$ cat src/rtl/kernel.sv
// 3x3 image filter: Gaussian, sharpen, high-boost or identity on an 8-bit window,
// producing a registered 16-bit signed result one cycle after the window is sampled.

module kernel_row (
  input  logic [23:0] row,
  output logic [8:0]  ends,
  output logic [7:0]  mid
);
  // Outer pixels of a row are corners (rows 0/2) or left/right edges (row 1).
  assign ends = {1'b0, row[23:16]} + {1'b0, row[7:0]};
  assign mid  = row[15:8];
endmodule

module kernel (
  input  logic               clk,
  input  logic               rst,
  input  logic [23:0]        cache_in [0:2],
  input  logic [1:0]         ksel,
  output logic signed [15:0] kresult
);
  localparam logic [1:0] KS_GAUSS = 2'b00;
  localparam logic [1:0] KS_SHARP = 2'b01;
  localparam logic [1:0] KS_BOOST = 2'b10;
  localparam logic [1:0] KS_IDENT = 2'b11;

  logic [2:0][8:0] ends;
  logic [2:0][7:0] mid;

  for (genvar r = 0; r < 3; r++) begin : g_row
    kernel_row u_row (
      .row  (cache_in[r]),
      .ends (ends[r]),
      .mid  (mid[r])
    );
  end

  logic [7:0]  c;
  logic [9:0]  xsum;
  logic [9:0]  dsum;
  logic [10:0] nsum;
  logic [11:0] gsum;

  assign c    = mid[1];
  assign xsum = {2'b0, mid[0]} + {2'b0, mid[2]} + {1'b0, ends[1]};
  assign dsum = {1'b0, ends[0]} + {1'b0, ends[2]};
  assign nsum = {1'b0, xsum} + {1'b0, dsum};
  // 4C + 2X + D tops out at 4080, so 12 unsigned bits never wrap.
  assign gsum = {2'b0, c, 2'b0} + {1'b0, xsum, 1'b0} + {2'b0, dsum};

  // 14-bit signed covers -2040..2295 with headroom.
  logic signed [13:0] c_s, x_s, n_s;
  logic signed [13:0] sharp, boost, res;

  assign c_s   = signed'({6'b0, c});
  assign x_s   = signed'({4'b0, xsum});
  assign n_s   = signed'({3'b0, nsum});
  assign sharp = (c_s <<< 2) + c_s - x_s;
  assign boost = (c_s <<< 3) + c_s - n_s;

  always_comb begin
    res = '0;
    case (ksel)
      KS_GAUSS: res = signed'({6'b0, gsum[11:4]});
      KS_SHARP: res = sharp;
      KS_BOOST: res = boost;
      KS_IDENT: res = c_s;
      default:  res = '0;
    endcase
  end

  always_ff @(posedge clk or posedge rst) begin
    if (rst) kresult <= '0;
    else     kresult <= {{2{res[13]}}, res};
  end
endmodule

$ cat config.mk
export PLATFORM = asap7
export DESIGN_NAME = kernel
export DESIGN_NICKNAME = d
export VERILOG_FILES = /design/src/rtl/kernel.sv
export SDC_FILE = /design/constraint.sdc
export NUM_CORES = 1
export LEC_CHECK = 0
export BUFFER_PORTS_ARGS = -buffer_cell BUFx3_ASAP7_75t_R
export CELL_PAD_IN_SITES_DETAIL_PLACEMENT = 1
export CELL_PAD_IN_SITES_GLOBAL_PLACEMENT = 2
export CORE_ASPECT_RATIO = 2
export CORE_MARGIN = 1
export CORE_UTILIZATION = 39
export CORNER = TC
export CTS_CLUSTER_DIAMETER = 15
export CTS_CLUSTER_SIZE = 24
export DETAILED_ROUTE_END_ITERATION = 12
export MAX_ROUTING_LAYER = M5
export PLACE_DENSITY_LB_ADDON = 0.12
export SLEW_MARGIN = 25
export SYNTH_ARGS = -nofsm -noshare
export SYNTH_HDL_FRONTEND = slang
export SYNTH_SLANG_ARGS = --single-unit
export TNS_END_PERCENT = 5
$ cat constraint.sdc
# times in ps, capacitances in fF
create_clock -name clk -period 1870 [get_ports clk]
set_input_delay 374 -clock clk [delete_from_list [all_inputs] [get_ports clk]]
set_output_delay 374 -clock clk [all_outputs]
set_load 10 [all_outputs]
==> results.cfg, run 1 <==
[synthesis]
synthDistinctLibCells = 40
yosysTopAreaCellShare = 0.264
synth.area.top_cells = FAx1, XNOR2x2, MAJx2
synth-seq-cells = 13
synth_top_area_cell = FAx1
post_synth_instance_area_sq_um = 53.4
yosys_warnings = 1
ys_seq_area_frac = 0.0923
syn_inst = 424
avgSynthCellArea_sq_um = 0.126

[grt]
gr-usage-all-layers = 0.103
use_m2 = 0.118
gr-usage-m3 = 0.208
grt_max_degree = 19
grt_first_pass_wirelength_um = 1940
grtUsagem4 = 0.0123
top_usage_layer = M3
grt_overflow = 0
grt_pass1_vias = 4143

[worst_setup_path]
crit_arrival_ps = 1238
endpoint_kind = flop
critPathKind = in -> reg
start_kind = primary input
path_max_fanout = 6
cp.required_ps = 1903

[clock_tree]
cts_resized = 0
postCtsSetupRepairBufs = 0
cts_tree = built
clk_path_buf_depth = 2
ctsHoldBuffers = 0
numCtsBuffers = 3
htreeDepth = 1
clockRootBuffer = BUFx4
clkSinkCount = 13
clk_pin_slew_ps = 17

[timing]
worst_slew_pin_slew_ps = 157
slew_viol_final = 0
grt_setup_unrepaired = false
fin_crit_sh = 0.644
slew_headroom = 0.510
fin_crit_ps = 1204
finalHoldViolations = 0
max_freq_ghz = 0.830
setup_viol = 0
tns_ps = 0

[routing]
drc = 0
viasPerCell = 5.53
dr.pass1.iters = 4
routedWlPerCell_um = 1.76
drt_iter0_markers = 62
finalWirelength_um = 1130
ant_nets = 0
num_vias = 3559

[die]
dieArea_sq_um = 191
core_area_sq_um = 133
initial_core_util = 0.402
io_pins = 92
rows = 60
die_w_um = 10.3
die_y_um = 18.5

[layout]
largest_register_ffs = 13
final_cell_mix = INVx1, BUFx3, FAx1
top_regs = kresult x13
n_antenna_cell = 0
regMostFlops = kresult
final_common_cell = INVx1
area_growth_pct = 22.4
drive_above_1_share = 0.483
instances_no_fill = 644
nets = 670

[place]
place.detailed.hpwl_um = 1100
dp_cells = 640
io_buffers = 91
place_congestion = 0.636

[min_path]
min_path_type = in -> async

[run_status]
status = complete, no violations

[job]
drv_cap = 0
## Yosys cell counts
cell and count:
OAI21x1 5, NOR3x1 2, BUFx2 7, AO21x1 12, OR3x1 4, OR2x6 1, OA21x2 6, OA31x2 2
OA211x2 6, FAx1 69, AO211x2 1, AO32x1 1, XNOR2x2 43, AND4x1 2, AO222x2 2, AND3x1 3
INVx1 110, DFFASRHQNx1 13, OR4x1 3, AOI22x1 1, INVx2 1, NAND3x2 1, NOR2x1 8, NOR3x2 1
XNOR2x1 4, AO22x1 2, AND2x2 19, AND5x1 1, OA222x2 1, OR2x2 12, OAI22x1 1, AOI221x1 2
INVx4 1, AO221x1 8, INVx3 1, TIEHIx1 1, NAND2x1 7, AO22x2 1, XOR2x2 20, MAJx2 39
## cell type report
| type | instances | area [sq um] |
|---|---|---|
| clock buffers | 4 | 0.510 |
| flip-flops and latches | 13 | 4.93 |
| well taps | 120 | 3.50 |
| repair buffers | 91 | 7.96 |
| tie cells | 13 | 0.569 |
| multi-input cells | 290 | 42.9 |
| fillers | 951 | 67.6 |
| inverters | 113 | 5.03 |
## worst max-delay path, stage by stage
cell and delay [ps]:
BUFx3 16, FAx1 55, FAx1 101, NAND3x2 54
FAx1 133, FAx1 105, OR3x1 42, AND2x2 23
NAND2x1 15, FAx1 19, INVx1 17, FAx1 25
INVx1 23, FAx1 29, MAJx2 39, MAJx2 31
MAJx2 29, AO21x1 22, XOR2x2 34, AND2x2 19
AO21x1 15, AO21x1 17
## layer usage
| layer | share of wire | vias up | wire length (um) |
|---|---|---|---|
| M1 | - | 1352 | - |
| M2 | 0.25 | 2010 | 282 |
| M3 | 0.64 | 136 | 719 |
| M4 | 0.042 | 61 | 48 |
| M5 | 0.072 | 0 | 81 |
| M6 | 0 | 0 | 0 |
| M7 | 0 | - | 0 |
## per-stage QoR
stage | setup slack, ps | hold WS, ps | utilization | cell area (sq um)
after floorplan | 692 | 380 | - | 53.9
after global placement | 633 | 400 | 0.488 | 64.9
after detailed placement | 603 | 402 | 0.488 | 64.9
after CTS | 660 | 346 | 0.492 | 65.4
after global routing | 615 | 346 | 0.492 | 65.4
final | 666 | 346 | 0.492 | 65.4
## final timing paths
kind	cells after the start	end	start	slack, ps
setup / recovery	22	kresult[10]$_DFF_PP0_	cache_in[9]	666
hold / removal	2	kresult[0]$_DFF_PP0_	rst	346
max in group asynchronous	2	kresult[4]$_DFF_PP0_	rst	1502
min in group clk	2	kresult[1]$_DFF_PP0_	ksel[1]	359
## cell families after synthesis
group                    Yosys count  synth area share
AO/OA/AOI/OAI                     51             0.122
XOR/XNOR                          67             0.202
adder cells (fa/ha/maj)          108             0.360
buffers and inverters            120             0.104
flip-flops                        13            0.0923
other                              1          0.000819
AND/OR/NAND/NOR                   64             0.119
Power of run 1 is left out: the tool's default activity adds up to more than one toggle a clock period on the data nets, which glitch-free logic cannot reach.
==> inputs of run 2 (changes only) <==
--- a/config.mk
+++ b/config.mk
@@ -10,7 +10,7 @@
 export CELL_PAD_IN_SITES_GLOBAL_PLACEMENT = 2
 export CORE_ASPECT_RATIO = 2
 export CORE_MARGIN = 1
-export CORE_UTILIZATION = 39
+export CORE_UTILIZATION = 36
 export CORNER = TC
 export CTS_CLUSTER_DIAMETER = 15
 export CTS_CLUSTER_SIZE = 24
==> constraint.sdc (replaced) <==
# times in ps, capacitances in fF
create_clock -name clk -period 1190 [get_ports clk]
set_input_delay 238 -clock clk [delete_from_list [all_inputs] [get_ports clk]]
set_output_delay 238 -clock clk [all_outputs]
set_load 10 [all_outputs]
==> results.cfg, run 2 (synthesized netlist as in run 1, its figures left out) <==
[clock_tree]
clkSinkCount = 13
postCtsSetupRepairBufs = 0
clk_path_buf_depth = 2
numCtsBuffers = 3
cts_resized = 0
clk_pin_slew_ps = 18
ctsHoldBuffers = 0
clockRootBuffer = BUFx4
cts_tree = built
htreeDepth = 1

[grt]
grt_overflow = 0
grt_max_degree = 19
grt_pass1_vias = 4128
gr-usage-all-layers = 0.0959
grt_first_pass_wirelength_um = 1900

[timing]
fin_crit_ps = 996
finalHoldViolations = 0
slew_headroom = 0.549
slew_viol_final = 0
fin_hold_ws_ps = 208
grt_setup_unrepaired = false
fin_crit_sh = 0.837
max_freq_ghz = 1.00
setup_viol = 0
tns_ps = 0
worst_slew_pin_slew_ps = 144

[routing]
num_vias = 3600
dr.pass1.iters = 3
route.m3.wl_um = 750
drc = 0
ant_nets = 0
m4_length_um = 45
routedWlPerCell_um = 1.78
drt_iter0_markers = 86
top_layer_used = M5
drt-m2-wl_um = 287
viasPerCell = 5.53
finalWirelength_um = 1160

[worst_setup_path]
crit_arrival_ps = 1028
endpoint_kind = flop
critPathKind = in -> reg
start_kind = primary input
cp.required_ps = 1223
path_max_fanout = 6

[die]
rows = 63
core_area_sq_um = 145
dieArea_sq_um = 204
die_w_um = 10.6
die_y_um = 19.2
io_pins = 92
initial_core_util = 0.368

[run_status]
status = complete, no violations

[place]
place.detailed.hpwl_um = 1130
io_buffers = 91
dp_cells = 647
place_congestion = 0.631

[layout]
final_common_cell = INVx1
utilization = 0.452
instances_no_fill = 651
final_cell_mix = INVx1, BUFx3, FAx1
drive_above_1_share = 0.484
top_regs = kresult x13
n_antenna_cell = 0
largest_register_ffs = 13
nets = 671
area_growth_pct = 22.9
regMostFlops = kresult
nFillCells = 999

[job]
drv_cap = 0

[min_path]
min_path_type = in -> async
-- run 2: final timing paths --
| kind | startpoint | to | slack, ps | cells after the start |
|---|---|---|---|---|
| worst max-delay path | cache_in[9] | kresult[10]$_DFF_PP0_ | 194 | 20 |
| worst min-delay path | rst | kresult[1]$_DFF_PP0_ | 208 | 2 |
| max in group asynchronous | rst | kresult[7]$_DFF_PP0_ | 959 | 2 |
| min in group clk | ksel[1] | kresult[1]$_DFF_PP0_ | 225 | 2 |
-- run 2: layer usage --
layer | vias to the layer above | global-route usage
M7 | - | -
M1 | 1351 | -
M5 | 0 | 0.0314
M2 | 2055 | 0.107
M3 | 133 | 0.198
M4 | 61 | 0.0106
M6 | 0 | -
-- run 2: cell type report --
| type | count | area [sq um] | share of cell area |
|---|---|---|---|
| clock buffers | 4 | 0.510 | 0.00777 |
| inverters | 113 | 5.03 | 0.0766 |
| multi-input cells | 290 | 42.9 | 0.653 |
| flip-flops and latches | 13 | 4.93 | 0.0751 |
| well taps | 126 | 3.67 | 0.0560 |
| tie cells | 13 | 0.569 | 0.00866 |
| repair buffers | 92 | 8.05 | 0.123 |
-- run 2: per-stage QoR --
stage | setup slack (ps) | area (sq um)
2_1_floorplan | 148 | 53.9
3_3_place_gp | 150 | 65.1
3_5_place_dp | 143 | 65.1
4_1_cts | 195 | 65.6
5_1_grt | 162 | 65.6
6_report | 194 | 65.6
-- run 2: critical path, stage by stage --
cell     delay, ps
BUFx3           16
FAx1            55
FAx1           101
NAND3x2         54
FAx1            36
INVx1           17
MAJx2           27
AO21x1          17
AO221x1         33
XNOR2x2         47
INVx1           30
FAx1            79
FAx1            92
MAJx2           48
MAJx2           29
AO21x1          22
XOR2x2          34
AND2x2          19
AO21x1          15
AO21x1          15
Power of run 2 is left out for the same reason.
==> inputs of run 3 (changes only) <==
==> constraint.sdc (replaced) <==
# times in ps, capacitances in fF
create_clock -name clk -period 996 [get_ports clk]
set_input_delay 199.2 -clock clk [delete_from_list [all_inputs] [get_ports clk]]
set_output_delay 199.2 -clock clk [all_outputs]
set_load 10 [all_outputs]
==> results.cfg, run 3 (synthesized netlist as in run 1, its figures left out) <==
[run_status]
status = complete, no violations

[clock_tree]
cts_resized = 0
clk_path_buf_depth = 2
ctsHoldBuffers = 0
cts_tree = built
numCtsBuffers = 3
clkSinkCount = 13
clk_pin_slew_ps = 18
clockRootBuffer = BUFx4
postCtsSetupRepairBufs = 0
htreeDepth = 1

[layout]
instances_no_fill = 652
nets = 672
final_common_cell = INVx1
fin_area_sq_um = 65.7
n_antenna_cell = 0
largest_register_ffs = 13
drive_above_1_share = 0.485
final_cell_mix = INVx1, BUFx3, FAx1
nFillCells = 988
top_regs = kresult x13
regMostFlops = kresult
area_growth_pct = 23.1

[worst_setup_path]
endpoint_kind = flop
cp.required_ps = 1029
path_max_fanout = 6
start_kind = primary input
critPathKind = in -> reg
crit_arrival_ps = 994

[place]
place_congestion = 0.636
preCtsSetupSlack_ps = -21.1
dp_cells = 648
placed_area_sq_um = 65.2
place.detailed.hpwl_um = 1150
io_buffers = 91

[routing]
routedWlPerCell_um = 1.83
route.m3.wl_um = 771
viasPerCell = 5.63
m4_length_um = 49
drt_iter0_markers = 77
ant_nets = 0
drc = 0
drt-m2-wl_um = 292
dr.pass1.iters = 3
top_layer_used = M5
num_vias = 3669
finalWirelength_um = 1190

[grt]
grt_overflow = 0
grt_first_pass_wirelength_um = 1950
grt_max_degree = 19
gr-usage-all-layers = 0.0989
grt_pass1_vias = 4182

[timing]
grt_setup_unrepaired = false
fin_crit_sh = 0.965
worst_slew_pin_slew_ps = 145
slew_headroom = 0.548
fin_crit_ps = 962
finalHoldViolations = 0
max_freq_ghz = 1.04
setup_viol = 0
slew_viol_final = 0
setup_ws_ps = 34.5

[die]
initial_core_util = 0.368
rows = 63
core_area_sq_um = 145
die_w_um = 10.6
die_y_um = 19.2
io_pins = 92
dieArea_sq_um = 204

[job]
drv_cap = 0

[min_path]
min_path_type = in -> async
run 3: layout make-up:
| type | instances | area, sq um | area share |
|---|---|---|---|
| Clock buffer | 4 | 0.510 | 0.00776 |
| Inverter | 113 | 5.03 | 0.0765 |
| Multi-Input combinational cell | 290 | 42.9 | 0.652 |
| Sequential cell | 13 | 4.93 | 0.0750 |
| Tap cell | 126 | 3.67 | 0.0559 |
| Tie cell | 13 | 0.569 | 0.00865 |
| Timing Repair Buffer | 93 | 8.14 | 0.124 |
run 3: path summary, 6_finish.rpt:
path | start | to | slack, ps | cells past startpoint
max | cache_in[25] | kresult[10]$_DFF_PP0_ | 34 | 20
min | rst | kresult[0]$_DFF_PP0_ | 168 | 2
max in group asynchronous | rst | kresult[10]$_DFF_PP0_ | 805 | 2
min in group clk | ksel[1] | kresult[1]$_DFF_PP0_ | 185 | 2
run 3: layer usage:
layer | up-vias | GRT usage
M1 | 1357 | -
M2 | 2113 | 0.108
M3 | 138 | 0.205
M4 | 61 | 0.0126
M5 | 0 | 0.0322
M6 | 0 | -
M7 | - | -
run 3: per-stage QoR:
stage / util / setup TNS [ps] / hold WS (ps)
after floorplan: - / -2.01 / 205
after global placement: 0.449 / -4.47 / 226
after detailed placement: 0.449 / -50.5 / 226
after CTS: 0.453 / 0 / 171
after global routing: 0.453 / 0 / 171
final: 0.453 / 0 / 168
run 3: worst max-delay path, cell delays in order:
cell and delay (ps):
BUFx3 16, FAx1 64, FAx1 111, NAND3x2 50, FAx1 32, INVx1 19, MAJx2 28, AO21x1 18
AO221x1 34, XNOR2x2 46, INVx1 30, FAx1 77, FAx1 88, MAJx2 47, MAJx2 29, AO21x1 22
XOR2x2 33, AND2x2 19, AO21x1 15, AO21x1 16
Power of run 3 is left out for the same reason.
